[src/rtl/countdown_ctrl.sv]
// Sequencing controller for a 4-bit down counter: start handshake, paced
// decrements through a prescaler, done/abort pulses and optional auto-reload.
module countdown_ctrl #(
    parameter int CW       = 4,
    parameter int PRESCALE = 4
) (
    input  logic          clk,
    input  logic          rst,
    input  logic          start_valid,
    output logic          start_ready,
    input  logic          repeat_mode,
    input  logic          abort,
    input  logic [CW-1:0] cnt_q,
    output logic          cnt_ld,
    output logic          cnt_en,
    output logic          busy,
    output logic          done,
    output logic          aborted,
    output logic [7:0]    pass_cnt
);

    typedef enum logic [1:0] {IDLE, LOAD, RUN, DONE} state_t;

    state_t     state;
    logic       rep_r;
    logic [7:0] presc;
    logic       live;
    logic       presc_term;

    // live holds start_ready low until the first edge after reset releases
    assign presc_term  = (presc == 8'(PRESCALE - 1));
    assign start_ready = (state == IDLE) & live & ~abort;
    assign cnt_ld      = (state == LOAD) & ~abort;
    assign cnt_en      = (state == RUN) & presc_term & (cnt_q != '0) & ~abort;
    assign busy        = (state != IDLE);
    assign done        = (state == DONE);

    always_ff @(posedge clk or posedge rst) begin
        if (rst) begin
            state    <= IDLE;
            rep_r    <= 1'b0;
            presc    <= '0;
            live     <= 1'b0;
            aborted  <= 1'b0;
            pass_cnt <= '0;
        end else begin
            live    <= 1'b1;
            aborted <= 1'b0;
            case (state)
                IDLE: begin
                    if (start_valid && start_ready) begin
                        rep_r    <= repeat_mode;
                        pass_cnt <= '0;
                        state    <= LOAD;
                    end
                end
                LOAD: begin
                    if (abort) begin
                        aborted <= 1'b1;
                        state   <= IDLE;
                    end else begin
                        presc <= '0;
                        state <= RUN;
                    end
                end
                RUN: begin
                    if (abort) begin
                        aborted <= 1'b1;
                        state   <= IDLE;
                    end else if (presc_term) begin
                        // a zero counter at the terminal tick ends the pass instead of wrapping
                        presc <= '0;
                        if (cnt_q == '0)
                            state <= DONE;
                    end else begin
                        presc <= presc + 8'd1;
                    end
                end
                DONE: begin
                    pass_cnt <= pass_cnt + 8'd1;
                    if (rep_r && !abort)
                        state <= LOAD;
                    else
                        state <= IDLE;
                end
                default: state <= IDLE;
            endcase
        end
    end

endmodule
[config.mk]
export PLATFORM = asap7
export DESIGN_NAME = countdown_ctrl
export DESIGN_NICKNAME = d
export VERILOG_FILES = /design/src/rtl/countdown_ctrl.sv
export SDC_FILE = /design/constraint.sdc
export NUM_CORES = 1
export LEC_CHECK = 0
export ABC_CLOCK_PERIOD_IN_PS = 395
export BUFFER_PORTS_ARGS = -buffer_cell BUFx2_ASAP7_75t_R
export CORE_MARGIN = 1
export CORE_UTILIZATION = 45
export CORNER = BC
export CTS_CLUSTER_SIZE = 30
export DETAILED_ROUTE_END_ITERATION = 12
export PLACE_DENSITY_LB_ADDON = 0.3
export SYNTH_ARGS = -nofsm -noshare
export SYNTH_HDL_FRONTEND = slang
export SYNTH_SLANG_ARGS = --single-unit
[constraint.sdc]
# times in ps, capacitances in fF
create_clock -name clk -period 395 [get_ports clk]
set_input_delay 19.75 -clock clk [delete_from_list [all_inputs] [get_ports clk]]
set_output_delay 19.75 -clock clk [all_outputs]
set_load 0.5 [all_outputs]
[asap7_excerpts/config.mk]
# From asap7/config.mk (excerpt)
# A value set with ?= is a default, which the design's own settings replace.
export DONT_USE_CELLS          = *x1p*_ASAP7* *xp*_ASAP7*
export DONT_USE_CELLS          += SDF* ICG*
export IO_PLACER_H             ?= M4
export IO_PLACER_V             ?= M5
export PLACE_DENSITY ?= 0.60
export MIN_ROUTING_LAYER       ?= M2
export MIN_CLK_ROUTING_LAYER   ?= M4
export MAX_ROUTING_LAYER       ?= M7
[asap7_excerpts/tech.lef]
# From asap7/lef/asap7_tech_1x_201209.lef (excerpt)
LAYER M2
  TYPE ROUTING ;
  DIRECTION HORIZONTAL ;
  WIDTH 0.018 ;
  PITCH 0.045 0.036 ;
END M2
LAYER M3
  TYPE ROUTING ;
  DIRECTION VERTICAL ;
  PITCH 0.036 ;
  WIDTH 0.018 ;
END M3
LAYER M4
  TYPE ROUTING ;
  DIRECTION HORIZONTAL ;
  PITCH 0.048 ;
  WIDTH 0.024 ;
END M4
LAYER M5
  TYPE ROUTING ;
  DIRECTION VERTICAL ;
  PITCH 0.048 ;
  WIDTH 0.024 ;
END M5
LAYER M6
  TYPE ROUTING ;
  DIRECTION HORIZONTAL ;
  PITCH 0.064 ;
  WIDTH 0.032 ;
END M6
LAYER M7
  TYPE ROUTING ;
  DIRECTION VERTICAL ;
  PITCH 0.064 ;
  WIDTH 0.032 ;
  TYPE ROUTING ;
  DIRECTION VERTICAL ;
END M7
# From asap7/lef/asap7sc7p5t_28_R_1x_220121a.lef (excerpt)
SITE asap7sc7p5t
  CLASS CORE ;
  SIZE 0.054 BY 0.270 ;
END asap7sc7p5t
[asap7_excerpts/setRC.tcl]
# From asap7/setRC.tcl (excerpt)
# kohm/um and fF/um, for estimates until the routed wires are extracted.
set_layer_rc -layer M2 -resistance 4.62311E-02 -capacitance 1.84542E-01
set_layer_rc -layer M3 -resistance 3.63251E-02 -capacitance 1.53955E-01
set_layer_rc -layer M4 -resistance 2.03083E-02 -capacitance 1.89434E-01
set_layer_rc -layer M5 -resistance 1.93005E-02 -capacitance 1.71593E-01
set_layer_rc -layer M6 -resistance 1.18619E-02 -capacitance 1.76146E-01
set_layer_rc -layer M7 -resistance 1.25311E-02 -capacitance 1.47030E-01
set_wire_rc -signal -resistance 3.23151E-02 -capacitance 1.73323E-01
set_wire_rc -clock -resistance 5.13971E-02 -capacitance 1.44549E-01
[asap7_excerpts/cells.lib]
/* Excerpt of the cell library that the flow read, with its values unchanged. Cells: for some kinds
   of gate, the type with the most total area after synthesis (run 1). Some cells of the worst setup
   path after layout (run 1) are included. Delay tables are given for some arcs of that path. All
   files have the units and conditions of the first. Other cells, attributes and tables are omitted.
   */
/* asap7/lib/NLDM/asap7sc7p5t_AO_RVT_FF_nldm_211120.lib.gz */
library (asap7sc7p5t_AO_RVT_FF_nldm_211120) {
  delay_model : table_lookup;
  capacitive_load_unit (1,ff);
  leakage_power_unit : "1pW";
  time_unit : "1ps";
  voltage_unit : "1V";
  nom_temperature : 0;
  nom_voltage : 0.77;
  operating_conditions (PVT_0P77V_0C) {
    process : 1;
    temperature : 0;
    voltage : 0.77;
  }
  cell (AO21x1_ASAP7_75t_R) {
    area : 0.08748;
    leakage_power () {
      value : 82.0151;
    }
    pin (Y) {
      direction : output;
      function : "(A1 * A2) + (B)";
      max_capacitance : 46.08;
    }
    pin (A1) {
      direction : input;
      capacitance : 0.620008;
      rise_capacitance : 0.620008;
      fall_capacitance : 0.611597;
    }
    pin (A2) {
      direction : input;
      capacitance : 0.634173;
      rise_capacitance : 0.634173;
      fall_capacitance : 0.634001;
    }
    pin (B) {
      direction : input;
      capacitance : 0.634463;
      rise_capacitance : 0.626818;
      fall_capacitance : 0.634463;
    }
  }
}
/* asap7/lib/NLDM/asap7sc7p5t_INVBUF_RVT_FF_nldm_220122.lib.gz */
library (asap7sc7p5t_INVBUF_RVT_FF_nldm_211120) {
  cell (INVx1_ASAP7_75t_R) {
    area : 0.04374;
    leakage_power () {
      value : 32.6162;
    }
    pin (Y) {
      direction : output;
      function : "!A";
      max_capacitance : 46.08;
    }
    pin (A) {
      direction : input;
      capacitance : 0.683716;
      rise_capacitance : 0.683678;
      fall_capacitance : 0.683716;
    }
  }
}
/* asap7/lib/NLDM/asap7sc7p5t_OA_RVT_FF_nldm_211120.lib.gz */
library (asap7sc7p5t_OA_RVT_FF_nldm_211120) {
  cell (OA21x2_ASAP7_75t_R) {
    area : 0.10206;
    leakage_power () {
      value : 118.393;
    }
    pin (Y) {
      direction : output;
      function : "(A1 * B) + (A2 * B)";
      max_capacitance : 92.16;
    }
    pin (A1) {
      direction : input;
      capacitance : 0.618357;
      rise_capacitance : 0.61012;
      fall_capacitance : 0.618357;
    }
    pin (A2) {
      direction : input;
      capacitance : 0.64849;
      rise_capacitance : 0.64849;
      fall_capacitance : 0.648421;
    }
    pin (B) {
      direction : input;
      capacitance : 0.636321;
      rise_capacitance : 0.636321;
      fall_capacitance : 0.629252;
    }
  }
}
/* asap7/lib/NLDM/asap7sc7p5t_SIMPLE_RVT_FF_nldm_211120.lib.gz */
library (asap7sc7p5t_SIMPLE_RVT_FF_nldm_250407) {
  lu_table_template (delay_template_7x7) {
    variable_1 : input_net_transition;
    variable_2 : total_output_net_capacitance;
  }
  cell (AND3x1_ASAP7_75t_R) {
    area : 0.08748;
    cell_leakage_power : 64.4823;
    leakage_power () {
      value : 64.4823;
    }
    pin (Y) {
      direction : output;
      function : "(A * B * C)";
      max_capacitance : 46.08;
    }
    pin (A) {
      direction : input;
      capacitance : 0.653322;
      rise_capacitance : 0.652422;
      fall_capacitance : 0.653322;
    }
    pin (B) {
      direction : input;
      capacitance : 0.612447;
      rise_capacitance : 0.612447;
      fall_capacitance : 0.601276;
    }
    pin (C) {
      direction : input;
      capacitance : 0.645417;
      rise_capacitance : 0.645417;
      fall_capacitance : 0.633478;
    }
  }
  cell (OR5x1_ASAP7_75t_R) {
    area : 0.11664;
    pin (Y) {
      direction : output;
      function : "(A) + (B) + (C) + (D) + (E)";
      max_capacitance : 46.08;
      timing () {
        related_pin : "E";
        timing_sense : positive_unate;
        timing_type : combinational;
        cell_fall (delay_template_7x7) {
          index_1 ("5, 10, 20, 40, 80, 160, 320");
          index_2 ("0.72, 1.44, 2.88, 5.76, 11.52, 23.04, 46.08");
          values ( \
            "31.5083, 34.6834, 39.835, 48.3359, 63.0679, 90.3514, 143.77", \
            "32.3439, 35.5111, 40.6736, 49.1681, 63.9006, 91.1815, 144.6", \
            "33.7983, 36.968, 42.1233, 50.6051, 65.3382, 92.6386, 146.06", \
            "36.176, 39.3605, 44.5211, 53.0345, 67.7755, 95.0875, 148.482", \
            "39.1863, 42.4702, 47.7857, 56.4203, 71.3412, 98.781, 152.188", \
            "43.464, 46.8916, 52.3713, 61.2829, 76.4368, 104.05, 157.606", \
            "50.9656, 54.6716, 60.5459, 69.905, 85.5438, 113.487, 167.243" \
          );
        }
      }
    }
    pin (A) {
      direction : input;
      capacitance : 0.56734;
      rise_capacitance : 0.56734;
      fall_capacitance : 0.565436;
    }
    pin (B) {
      direction : input;
      capacitance : 0.522478;
      rise_capacitance : 0.511084;
      fall_capacitance : 0.522478;
    }
    pin (C) {
      direction : input;
      capacitance : 0.520474;
      rise_capacitance : 0.508527;
      fall_capacitance : 0.520474;
    }
    pin (D) {
      direction : input;
      capacitance : 0.52088;
      rise_capacitance : 0.508005;
      fall_capacitance : 0.52088;
    }
    pin (E) {
      direction : input;
      capacitance : 0.561649;
      rise_capacitance : 0.547954;
      fall_capacitance : 0.561649;
    }
  }
  cell (XOR2x2_ASAP7_75t_R) {
    area : 0.16038;
    pin (Y) {
      direction : output;
      function : "(A * !B) + (!A * B)";
      max_capacitance : 92.16;
      timing () {
        related_pin : "B";
        timing_sense : non_unate;
        timing_type : combinational;
        cell_rise (delay_template_7x7) {
          index_1 ("5, 10, 20, 40, 80, 160, 320");
          index_2 ("1.44, 2.88, 5.76, 11.52, 23.04, 46.08, 92.16");
          values ( \
            "23.7563, 26.3745, 30.8549, 38.8895, 54.2573, 84.6917, 145.422", \
            "25.3921, 28.0178, 32.4869, 40.5247, 55.8974, 86.3347, 147.082", \
            "28.3523, 30.9757, 35.4471, 43.4804, 58.8523, 89.293, 150.045", \
            "32.7811, 35.3928, 39.8584, 47.8967, 63.2699, 93.7107, 154.458", \
            "39.2371, 41.8523, 46.3264, 54.3679, 69.7531, 100.177, 160.907", \
            "48.7828, 51.403, 55.8866, 63.9474, 79.327, 109.777, 170.522", \
            "63.5591, 66.2051, 70.6985, 78.7952, 94.2042, 124.651, 185.44" \
          );
        }
      }
    }
    pin (A) {
      direction : input;
      capacitance : 0.995826;
      rise_capacitance : 0.918719;
      fall_capacitance : 0.995826;
    }
    pin (B) {
      direction : input;
      capacitance : 1.08174;
      rise_capacitance : 1.08174;
      fall_capacitance : 1.0752;
    }
  }
}
/* asap7/lib/NLDM/asap7sc7p5t_SEQ_RVT_FF_nldm_220123.lib */
library (asap7sc7p5t_SEQ_RVT_FF_nldm_220123) {
  cell (DFFASRHQNx1_ASAP7_75t_R) {
    area : 0.37908;
    leakage_power () {
      value : 190.671;
    }
    pin (QN) {
      direction : output;
      function : "IQN";
      max_capacitance : 46.08;
    }
    pin (CLK) {
      direction : input;
      capacitance : 0.503152;
      rise_capacitance : 0.503152;
      fall_capacitance : 0.502958;
    }
    pin (D) {
      direction : input;
      capacitance : 0.623429;
      rise_capacitance : 0.623429;
      fall_capacitance : 0.620511;
    }
    pin (RESETN) {
      direction : input;
      capacitance : 0.802909;
      rise_capacitance : 0.802909;
      fall_capacitance : 0.800303;
    }
    pin (SETN) {
      direction : input;
      capacitance : 1.16446;
      rise_capacitance : 1.16211;
      fall_capacitance : 1.16446;
    }
    ff (IQN,IQNN) {
      clear : "!SETN";
      clocked_on : "CLK";
      next_state : "!D";
      preset : "!RESETN";
    }
  }
}
---- After elaboration in Yosys (flattened, before gate mapping) ----
Cells that the tools add are included.
storage, ports and cells
  register bits ........................... 21
  bits of input ports ..................... 9
  word-level logic and storage cells ...... 53
operators by class
  add/sub/neg operators ................... 2
  equal/unequal tests ..................... 9
  mux-type cells .......................... 15
  bitwise operators ....................... 7
  reductions and logical operators ........ 14
operators with widths
  operator                                             number
  two-way mux 8 bit                                    4
  case mux 8 bit (2 select lines)                      2
  adder 8 x 1 -> 8 bit, second input constant          2
  two-way mux 2 bit                                    5
  equality test 8 x 2 -> 1 bit, second input constant  1
  case mux 2 bit (4 select lines)                      1
  AND 1 bit                                            6
  AND reduction 3 bit                                  2
  nonzero test 2 bit                                   3
  equality test 2 bit, second input constant           2
  logical NOT 4 bit                                    1
  != test 2 bit, second input constant                 2
  AND reduction 2 bit                                  2
  nonzero test 4 bit                                   1
  two-way mux 1 bit                                    3
  != test 3 x 2 -> 1 bit, second input constant        1
  != test 3 bit, second input constant                 1
  equality test 2 x 1 -> 1 bit, second input constant  1
  logical AND 1 bit                                    2
  logical NOT 2 bit                                    1
  != test 2 x 1 -> 1 bit, second input constant        1
  OR reduction 2 bit                                   1
  logical NOT 1 bit                                    1
  NOT 1 bit                                            1

---- Longest topological paths before layout ----
Gate-level depths: netlist (run 1).
  word-level depth ........................ 6
  mapped depth ............................ 7

---- Worst setup path before layout (run 1) ----
OpenSTA, ideal clock, no wires.
  path kind ............................... flip-flop to flip-flop
  start ................................... register presc[1]
  end ..................................... register presc[6]
  library setup time ...................... 14.5 ps
  arrival time ............................ 173.1 ps
  required time ........................... 380.5 ps
  setup slack ............................. 207.3 ps
  stages on the path, launching flop included .. 5
  cells stage by stage .................... DFFASRHQNx1 -> OR4x1 -> OR5x1 -> XOR2x2 -> AND2x4
between the ends
  longest elaborated chain between the ends .. 4
RTL lines
  what                                                                         RTL line  RTL
  start: declaration                                                           26        logic [7:0] presc;
  start signal: assignment                                                     76        presc <= presc + 8'd1;
  adder 8 x 1 -> 8 bit / equality test 8 x 2 -> 1 bit (equally long branches)  76, 31
  two-way mux 8 bit (*)                                                        70        end else if (presc_term) begin
  two-way mux 8 bit (*)                                                        67        if (abort) begin
  case mux 8 bit (2 select lines) (*)                                          49        case (state)
Every way passes the cells marked *; elsewhere a longest branch is shown, timed or not. The select of a mux whose other input is x is not followed.
A chain may end at the register's enable or synchronous reset.

---- Final worst setup path (run 1) ----
  start ................................... register presc[0]
  end ..................................... register presc[6]
Same word-level chain as after synthesis.

---- Cells and area after synthesis (run 1), for the excerpt's cell types ----
instances and area
  cell                           number  area (µm²)
  DFFASRHQNx1                    21      7.961
  AO21x1                         12      1.050
  INVx1                          19      0.831
  OA21x2                         8       0.816
  AND3x1                         7       0.612
  XOR2x2                         1       0.160
  OR5x1                          1       0.117
  types not in the excerpt (23)  51      5.234
  all cells                      120     16.782

---- Slew, load and delay along the final worst setup path (run 1) ----
With extracted wires. A load is pins plus wire; the timer also models wire resistance, so a delay can differ from the table's value at that load.
launch
  path kind ............................... flip-flop to flip-flop
  clock arrival at the launching flip-flop .. 33.9 ps
arcs
  cell         pins       edge in and out  wire delay to the input (ps)  input slew (ps)  fanout  output load (fF)  arc delay (ps)
  DFFASRHQNx1  CLK to QN  rise to fall     0.0                           25.3             7       6.37              63.2
  OR4x1        A to Y     fall to fall     0.4                           44.8             4       3.31              39.9
  OR5x1        E to Y     fall to fall     0.5                           24.3             4       3.64              44.8
  XOR2x2       B to Y     fall to rise     0.2                           27.4             1       1.11              29.4
  AND2x4       B to Y     rise to rise     0.0                           8.2              1       0.71              13.1
end of the path
  arrival time ............................ 225.6 ps
  required time ........................... 419.7 ps
  setup slack ............................. 194.1 ps

==> key figures, run 1 <==
Timing
  • Final hold violation count: 0
  • Fin Hold WS: 6.63 ps
  • RSZ-0062 raised after global routing: false
  • Normalized max-slew margin: 58.8%
  • Max-slew violation count: 0
  • Final TNS setup: 0 ps
  • Endpoints failing setup: 0
  • Clock Skew: 2.57 ps
  • Period minus WS final: 201 ps
  • Final period utilization: 50.9%
  • Worst-Margin Slew: 132 ps
  • Highest Clock Rate: 4980 MHz

Worst hold path
  • Worst Hold Class: in2reg
  • Hold Crit Depth: 3
  • Hold Path Sink: aborted
  • Worst Min Path Start: abort

Die
  • Initial core utilization: 46.7%
  • Core ar.: 35.9 µm²
  • IO Pins: 23
  • Die width: 8.11 µm
  • Row count: 22
  • Die Y: 8.11 µm
  • Die area: 65.7 µm²

Layout
  • Most frequent cells in the layout: 27 x BUFx2, 22 x TIEHIx1, 21 x DFFASRHQNx1
  • Cell area after layout: 20.6 µm²
  • Most common cell after layout, fill and taps aside: BUFx2
  • Finished Layout Cells: 209
  • Area Overhead vs Synth: 22.9%
  • Ant diodes: 0
  • Final-stage net count: 175
  • Layout cell share with drive strength beyond 1: 31.5%

Pwr
  • Leakage power: 0.00944 µW
  • Worst IR Drop VDD: 2.23 mV
  • PwrDens: 10800 nW/µm²

Routing
  • # DRC: 0
  • Routed WL: 282 µm
  • Routed via count: 1233
  • Post-route ant nets: 0
  • Vias per cell: 5.90
  • TritonRoute pass-1 iters: 2
  • Drt wl/cell: 1.35 µm
  • DRT iter0 DRCs: 29

Clocking
  • Clock-pin slew on the worst setup and hold paths: 25 ps
  • Clock buffer depth: 2
  • Post-CTS setup buffer count: 0
  • H-tree depth: 1
  • CTS tree: built
  • Worst-Skew Late Latency: 34 ps
  • TritonCTS Buffers: 3
  • CTS sink cnt: 21
  • Root buf cell: BUFx2

Placed design
  • IO buf count: 22
  • Placed insts: 204
  • Gpl congestion: 0.514
  • Post-detail-place hpwl: 222 µm
  • Placed cell area: 20.3 µm²

Global route
  • Vias in the first global route: 1146
  • First-pass GRT wire length: 493 µm
  • GRT Residual Overflow: 0
  • Total global-route track usage: 5.72%
  • Largest net degree at the start of global routing: 22

Worst setup path
  • Crit path capture type: flip-flop
  • CP peak stage delay: 63 ps
  • Worst EP required: 420 ps
  • CP Class: reg2reg
  • Crit Reg-Reg Endpoint: presc[6]
  • Critical-path top delay cell: DFFASRHQNx1
  • Reg2Reg Depth: 4
  • Critical path launch point type: flip-flop
  • Worst R2R Start: presc[0]
  • Crit path max fanout: 7
  • CP Cell Sequence: OR4x1 > OR5x1 > XOR2x2 > AND2x4
  • Worst EP arrival: 226 ps
  • Reg2reg setup slack: 194 ps

Synth
  • Synthesized area: 16.8 µm²
  • Flops & latches, synth: 21
  • Yosys warns: 1
  • Post-Syn Instances: 120
  • Post-synthesis sequential area ratio: 47.4%
  • Syn Area/Cell: 0.140 µm²
  • Yosys cell types: 30

Status
  • Outcome: complete, no violations

Flow run
  • Max cap viols: 0
how the worst max path moves through the flow:
stage	from	endpoint	slack [ps]	cells after the start
6_report	presc[0]	presc[6]	194	4
5_1_grt	presc[0]	presc[6]	190	4
4_1_cts	presc[0]	presc[6]	195	4
3_5_place_dp	presc[0]	presc[6]	197	4
3_3_place_gp	presc[0]	presc[6]	198	4
2_1_floorplan	presc[1]	presc[6]	207	4
layer usage:
metal	wire length (µm)	GRT usage, %	vias to the layer above
M7	0	0	-
M6	0	0	0
M5	10	2.03	0
M4	26	1.75	17
M3	139	11.4	74
M2	106	12.9	669
M1	-	-	473
Yosys cell counts (all sizes together):
cell,n,area (µm²)
AND2,3,0.321
AND3,8,0.714
AND4,2,0.204
AO21,12,1.05
AO221,1,0.146
AO32,1,0.117
AOI22,1,0.146
BUF,3,0.321
DFFASRHQN,21,7.96
INV,21,0.962
NAND2,5,0.437
NOR2,4,0.350
OA21,8,0.816
OA211,1,0.117
OA31,1,0.219
OAI21,6,0.700
OAI22,1,0.146
OR2,6,0.525
OR3,6,0.525
OR4,5,0.525
OR5,1,0.117
TIEHI,1,0.0437
XNOR2,1,0.160
XOR2,1,0.160
final cells by class:
type | count | area, µm²
Tap cell | 44 | 1.28
Inverter | 21 | 0.962
Tie cell | 22 | 0.962
Timing Repair Buffer | 23 | 1.68
Multi-Input combinational cell | 74 | 7.49
Clock buffer | 4 | 0.292
Sequential cell | 21 | 7.96
Fill cell | 199 | 15.3
through the flow:
| step | setup slack, ps | power [µW] | util [%] |
|---|---|---|---|
| final | 194 | 224 | 57.4 |
| after global routing | 190 | 232 | 57.4 |
| after CTS | 195 | 224 | 57.4 |
| after detailed placement | 197 | 187 | 56.4 |
| after global placement | 198 | 186 | 56.4 |
| after floorplan | 207 | 178 | - |
sequential cells by signal, indices dropped and copies added, names as in the netlist:
signal	cells
presc	8
live	1
aborted	1
pass_cnt	8
rep_r	1
state	2
where the power goes:
| part | internal [µW] | switching [µW] |
|---|---|---|
| sequential | 81.4 | 25.1 |
| clock | 13.6 | 23.6 |
| combinational | 42.5 | 37.6 |
| total | 137 | 86.3 |
kinds of logic after synthesis:
| family | count (synthesis) | share of synthesized area [%] |
|---|---|---|
| AO/OA/AOI/OAI | 32 | 20.6 |
| XOR/XNOR | 2 | 1.91 |
| buffers and inverters | 24 | 7.65 |
| flip-flops | 21 | 47.4 |
| other | 1 | 0.261 |
| AND/OR/NAND/NOR | 40 | 22.2 |
what timing repair did:
| action | CTS | global route |
|---|---|---|
| gates resized for setup | 0 | 0 |
| hold endpoints to repair | 1 | 0 |
| hold buffers | 1 | 0 |
worst max-delay path, delay by kind of cell (launching register included):
kind,cells,cell delay [ps]
XOR/XNOR,1,29
flip-flops,1,63
AND/OR/NAND/NOR,3,98
(Power assumes the default switching activity.)
==> run 2, diff against run 1 <==
ABC_CLOCK_PERIOD_IN_PS = 208   (was 395)
clock period = 208 ps   (was 395 ps; I/O delays follow)
==> run 2 against run 1 <==
Effect of this change: clock skew is essentially flat; largest power group unchanged; cell area grew 3.2%; clock-buffer cell count is the same; power grew 110%; sequential share of layout area shrank 1.2 points; sequential cell count is the same; final cell count grew 2.9%; critical path depth is the same; critical path type is now reg2out; via count shrank 1.4%.
==> key figures, run 2 (same netlist as run 1, synthesis figures left out) <==
Layout
  • Largest registers: pass_cnt (8), presc (8), state (2) (unchanged)
  • Fill cell count: 203 (was 199)
  • Multi-input logic area: 7.49 µm² (unchanged)
  • Final-stage net count: 181 (was 175)
  • Most frequent cells in the layout: 28 x BUFx2, 22 x TIEHIx1, 21 x DFFASRHQNx1 (was 27 x BUFx2, 22 x TIEHIx1, 21 x DFFASRHQNx1)
  • Ant diodes: 0 (unchanged)
  • Most common cell after layout, fill and taps aside: BUFx2 (unchanged)
  • Area Overhead vs Synth: 26.8% (was 22.9%)
  • Register area: 7.96 µm² (unchanged)
  • Layout cell share with drive strength beyond 1: 33.9% (was 31.5%)

Routing
  • Routed via count: 1216 (was 1233)
  • Drt wl/cell: 1.39 µm (was 1.35 µm)
  • Routed WL: 298 µm (was 282 µm)
  • TritonRoute pass-1 iters: 3 (was 2)
  • DRT iter0 DRCs: 25 (was 29)
  • M3 WL: 153 µm (was 139 µm)
  • Post-route ant nets: 0 (unchanged)
  • DR WL M4: 31 µm (was 26 µm)
  • M2 Wirelength: 103 µm (was 106 µm)
  • Vias per cell: 5.66 (was 5.90)
  • # DRC: 0 (unchanged)

Pwr
  • Clk pwr share: 21.3% (was 16.6%)
  • Seq pwr share: 39.3% (was 47.6%)
  • Net Sw Power: 169 µW (was 86.3 µW)
  • Leakage power: 0.0101 µW (was 0.00944 µW)
  • PwrDens: 22100 nW/µm² (was 10800 nW/µm²)
  • Int Power: 301 µW (was 137 µW)
  • Switching share of total power: 35.9% (was 38.6%)
  • Logic gate share of total power: 39.4% (was 35.8%)
  • Worst IR Drop VDD: 5.75 mV (was 2.23 mV)

Clocking
  • Clock-pin slew on the worst setup and hold paths: 26 ps (was 25 ps)
  • Clock buffer depth: 2 (unchanged)
  • H-tree depth: 1 (unchanged)
  • Root buf cell: BUFx2 (unchanged)
  • TritonCTS Buffers: 3 (unchanged)
  • Worst-Skew Late Latency: 35 ps (was 34 ps)
  • Post-CTS setup buffer count: 0 (unchanged)
  • CTS sink cnt: 21 (unchanged)
  • CTS tree: built (unchanged)

Placed design
  • Post-detail-place hpwl: 237 µm (was 222 µm)
  • Post-place setup slack: 20.5 ps (was 197 ps)
  • Gpl congestion: 0.509 (was 0.514)
  • IO buf count: 22 (unchanged)

Timing
  • Highest Clock Rate: 5290 MHz
  • Clock Skew: 2.55 ps (was 2.57 ps)
  • Worst-Margin Slew: 128 ps (was 132 ps)
  • Final hold violation count: 0 (unchanged)
  • Endpoints failing setup: 0 (unchanged)
  • Final TNS setup: 0 ps (unchanged)
  • Max-slew violation count: 0 (unchanged)
  • Normalized max-slew margin: 60.0% (was 58.8%)
  • RSZ-0062 raised after global routing: false (unchanged)
  • Final period utilization: 90.9%
  • Slack of the critical path: 18.9 ps (was 194 ps)
  • Period minus WS final: 189 ps

Die
  • Die width: 8.11 µm (unchanged)
  • Initial core utilization: 46.7% (unchanged)
  • Core ar.: 35.9 µm² (unchanged)
  • Row count: 22 (unchanged)
  • IO Pins: 23 (unchanged)
  • Die area: 65.7 µm² (unchanged)
  • Die Y: 8.11 µm (unchanged)

Global route
  • First-pass GRT wire length: 509 µm (was 493 µm)
  • GRT Residual Overflow: 0 (unchanged)
  • Total global-route track usage: 5.92% (was 5.72%)
  • Largest net degree at the start of global routing: 22 (unchanged)
  • Vias in the first global route: 1206 (was 1146)

Worst setup path
  • Worst R2R Start: presc[3] (was presc[0])
  • Crit path capture type: output port (was flip-flop)
  • Reg2Reg Depth: 4 (unchanged)
  • Crit path max fanout: 5 (was 7)
  • Worst EP required: 198 ps (was 420 ps)
  • Reg2reg setup slack: 19 ps (was 194 ps)
  • Crit Reg-Reg Endpoint: presc[6] (unchanged)
  • Worst EP arrival: 179 ps (was 226 ps)
  • Critical path launch point type: flip-flop (unchanged)
  • CP Class: reg2out (was reg2reg)

Worst hold path
  • Worst Hold Class: in2async (was in2reg)

Status
  • Outcome: complete, no violations (unchanged)

Flow run
  • Max cap viols: 0 (unchanged)
[run 2: changes by cell type in the layout (fill, tap and decap cells not counted), sizes merged]
cell  change
BUF       +6
[run 2: what timing repair did]
item	in CTS	in global routing
hold buffers	3	0
endpoints found under the hold margin	3	0
resized for setup	0	0
[run 2: metal layers]
| layer | part of all wire, % | up-vias | GRT usage (%) |
|---|---|---|---|
| M5 | 3.4 | 0 | 2.10 |
| M3 | 51 | 71 | 12.4 |
| M7 | 0 | - | 0 |
| M1 | - | 485 | - |
| M4 | 10 | 16 | 2.00 |
| M2 | 35 | 644 | 12.4 |
| M6 | 0 | 0 | 0 |
[run 2: worst max path at each step]
stage / slack [ps] / cells after the start / startpoint / to
4_1_cts: 18 / 4 / presc[3] / presc[6]
3_3_place_gp: 22 / 4 / presc[3] / presc[6]
6_report: 19 / 4 / presc[4] / cnt_en
2_1_floorplan: 20 / 4 / presc[1] / presc[6]
3_5_place_dp: 20 / 4 / presc[3] / presc[6]
5_1_grt: 14 / 4 / presc[3] / presc[6]
[run 2: power groups by stage]
stage          Combinational, µW  Clock (µW)  Sequential (µW)
4_1_cts                      186         101              185
5_1_grt                      194         105              187
3_3_place_gp                 182           0              188
6_report                     185         100              185
2_1_floorplan                148           0              190
3_5_place_dp                 184           0              188
[run 2: worst max-delay path: stages, from the launching register on]
cell,delay [ps]
DFFASRHQNx1,57
AND4x1,27
AND4x1,28
AND3x1,19
BUFx2,13
[run 2: area by class of cell]
type,count,area share (%)
inverters,21,4.52
repair buffers,29,10.2
multi-input cells,74,35.2
flip-flops and latches,21,37.4
well taps,44,6.03
clock buffers,4,2.12
tie cells,22,4.52
[run 2: stage by stage]
step	area, µm²	cells	utilization (%)	hold slack, ps	power (µW)
floorplan	17.7	141	-	15.3	338
global placement	20.6	208	57.4	27.0	370
detailed placement	20.6	208	57.4	27.7	372
CTS	21.3	215	59.3	3.82	472
global route	21.3	215	59.3	4.77	486
finish	21.3	215	59.3	2.03	470
==> run 3, diff against run 2 <==
CTS_BUF_LIST = BUFx4_ASAP7_75t_R BUFx8_ASAP7_75t_R BUFx16f_ASAP7_75t_R   (was not set)
==> run 3 against run 2 <==
Effect of this change: via count grew 1.3%; critical path type unchanged; highest routed layer unchanged; routed wire length up 1.0%; critical path depth unchanged; global-route usage about the same; power decreased by 3.4%; first-iteration DRC count decreased by 8.0%; sequential cell count unchanged.
==> key figures, run 3 (same netlist as run 1, synthesis figures left out) <==
Status
  • Outcome: complete, no violations (unchanged)

Global route
  • Largest net degree at the start of global routing: 22 (unchanged)
  • Busiest grt layer: M2 (unchanged)
  • GRT Residual Overflow: 0 (unchanged)
  • M3 Usage GRT: 12.4% (unchanged)
  • Total global-route track usage: 5.90% (was 5.92%)
  • First-pass GRT wire length: 510 µm (was 509 µm)
  • M2 usage in global routing: 12.5% (was 12.4%)
  • Vias in the first global route: 1213 (was 1206)
  • GR Util M4: 2.00% (unchanged)

Timing
  • RSZ-0062 raised after global routing: false (unchanged)
  • Final hold violation count: 0 (unchanged)
  • Fin Hold WS: 0.374 ps (was 2.03 ps)
  • Slack of the critical path: 17.2 ps (was 18.9 ps)
  • Max-slew violation count: 0 (unchanged)
  • Normalized max-slew margin: 60.1% (was 60.0%)
  • Highest Clock Rate: 5240 MHz (was 5290 MHz)
  • Clock Skew: 1.93 ps (was 2.55 ps)
  • Worst-Margin Slew: 128 ps (about the same)
  • Final TNS setup: 0 ps (unchanged)
  • Endpoints failing setup: 0 (unchanged)
  • Final period utilization: 91.7% (was 90.9%)
  • Period minus WS final: 191 ps (was 189 ps)

Clocking
  • Post_cts resized: 0 (unchanged)
  • CTS sink cnt: 21 (unchanged)
  • Hold buffers post-CTS: 3 (unchanged)
  • Worst-Skew Late Latency: 39 ps (was 35 ps)
  • Clock-pin slew on the worst setup and hold paths: 17 ps (was 26 ps)
  • Root buf cell: BUFx4 (was BUFx2)
  • Post-CTS setup buffer count: 0 (unchanged)
  • H-tree depth: 1 (unchanged)
  • Clock buffer depth: 2 (unchanged)
  • CTS tree: built (unchanged)
  • TritonCTS Buffers: 3 (unchanged)

Worst hold path
  • Worst Hold Class: in2async (unchanged)

Routing
  • TritonRoute pass-1 iters: 2 (was 3)
  • DRT iter0 DRCs: 23 (was 25)
  • Drt wl/cell: 1.40 µm (was 1.39 µm)
  • Vias per cell: 5.73 (was 5.66)
  • Routed WL: 301 µm (was 298 µm)
  • M2 Wirelength: 106 µm (was 103 µm)
  • Post-route ant nets: 0 (unchanged)
  • M3 WL: 153 µm (unchanged)
  • DR WL M4: 31 µm (unchanged)
  • Routed via count: 1232 (was 1216)
  • # DRC: 0 (unchanged)

Flow run
  • Max cap viols: 0 (unchanged)

Placed design
  • Gpl congestion: 0.509 (unchanged)
  • IO buf count: 22 (unchanged)
  • Post-place setup slack: 20.5 ps (unchanged)
  • Post-detail-place hpwl: 237 µm (unchanged)

Worst setup path
  • CP bufs+invs: 1 (unchanged)
  • CP peak stage delay: 55 ps (was 57 ps)
  • Crit path capture type: output port (unchanged)
  • Worst EP arrival: 180 ps (was 179 ps)
  • Reg2Reg Depth: 4 (unchanged)
  • Crit path max fanout: 5 (unchanged)
  • Family with the most delay on the worst path: simple AND/OR/NAND/NOR gates (unchanged)
  • Stages on worst setup path: 4 (unchanged)
  • Worst EP required: 198 ps (about the same)
  • Critical path launch point type: flip-flop (unchanged)
  • CP Cell Sequence: AND4x1 > AND4x1 > AND3x1 > BUFx2 (unchanged)
  • CP Class: reg2out (unchanged)
  • Most Frequent Cell on Critical Path: AND4x1 (unchanged)
  • Critical-path top delay cell: DFFASRHQNx1 (unchanged)

Die
  • Initial core utilization: 46.7% (unchanged)
  • Die area: 65.7 µm² (unchanged)
  • IO Pins: 23 (unchanged)
  • Die width: 8.11 µm (unchanged)
  • Die Y: 8.11 µm (unchanged)
  • Row count: 22 (unchanged)
  • Core ar.: 35.9 µm² (unchanged)

Layout
  • Area Overhead vs Synth: 26.3% (was 26.8%)
  • Most common cell after layout, fill and taps aside: BUFx2 (unchanged)
  • Layout cell share with drive strength beyond 1: 33.9% (unchanged)
  • Register area: 7.96 µm² (unchanged)
  • Most frequent cells in the layout: 25 x BUFx2, 22 x TIEHIx1, 21 x DFFASRHQNx1 (was 28 x BUFx2, 22 x TIEHIx1, 21 x DFFASRHQNx1)
  • Multi-input logic area: 7.49 µm² (unchanged)
  • Largest registers: pass_cnt (8), presc (8), state (2) (unchanged)
  • Ant diodes: 0 (unchanged)
  • Final core occ: 59.0% (was 59.3%)
  • Fill cell count: 206 (was 203)
  • Final-stage net count: 181 (unchanged)

Pwr
  • Worst IR Drop VDD: 6.06 mV (was 5.75 mV)
  • Leakage power: 0.00999 µW (was 0.0101 µW)
  • PwrDens: 21400 nW/µm² (was 22100 nW/µm²)
## run 3: cell count changes in the layout (fill, tap and decap cells not counted), sizes merged
cell and change:
INV +1, BUF -1
## run 3: power by group
group / total, µW / switching, µW / internal, µW
clock: 83.2 / 46.9 / 36.3
combinational: 185 / 91.1 / 94.3
sequential: 185 / 30.2 / 155
## run 3: worst paths after layout
check | from | end | slack, ps
setup / recovery | presc[4] | cnt_en | 17
hold / removal | rst | pass_cnt[2] | 0.4
setup reg to reg | presc[3] | presc[6] | 18
hold reg to reg | presc[2] | presc[2] | 44
max in group asynchronous | rst | presc[0] | 187
min in group clk | abort | aborted | 7
## run 3: metal layers
| metal | part of all wire, % | up-vias |
|---|---|---|
| M1 | - | 485 |
| M2 | 35 | 652 |
| M3 | 51 | 79 |
| M4 | 10 | 16 |
| M5 | 3.3 | 0 |
| M6 | 0 | 0 |
| M7 | 0 | - |
## run 3: final cells by class
class,instances,share of cell area [%]
Multi-Input combinational cell,74,35.4
Inverter,21,4.54
Clock buffer,3,1.44
Clock inverter,1,0.275
Sequential cell,21,37.6
Tie cell,22,4.54
Tap cell,44,6.05
Timing Repair Buffer,29,10.2
## run 3: through the flow
step	cell area [µm²]	std cells	total power [µW]
4_1_cts	21.2	215	456
5_1_grt	21.2	215	470
3_5_place_dp	20.6	208	372
6_report	21.2	215	454
2_1_floorplan	17.7	141	338
3_3_place_gp	20.6	208	370
## run 3: worst reg2reg max path: stages, from the launching register on
cell         delay (ps)
DFFASRHQNx1          52
OR4x1                38
OR5x1                45
XOR2x2               30
AND2x4               13
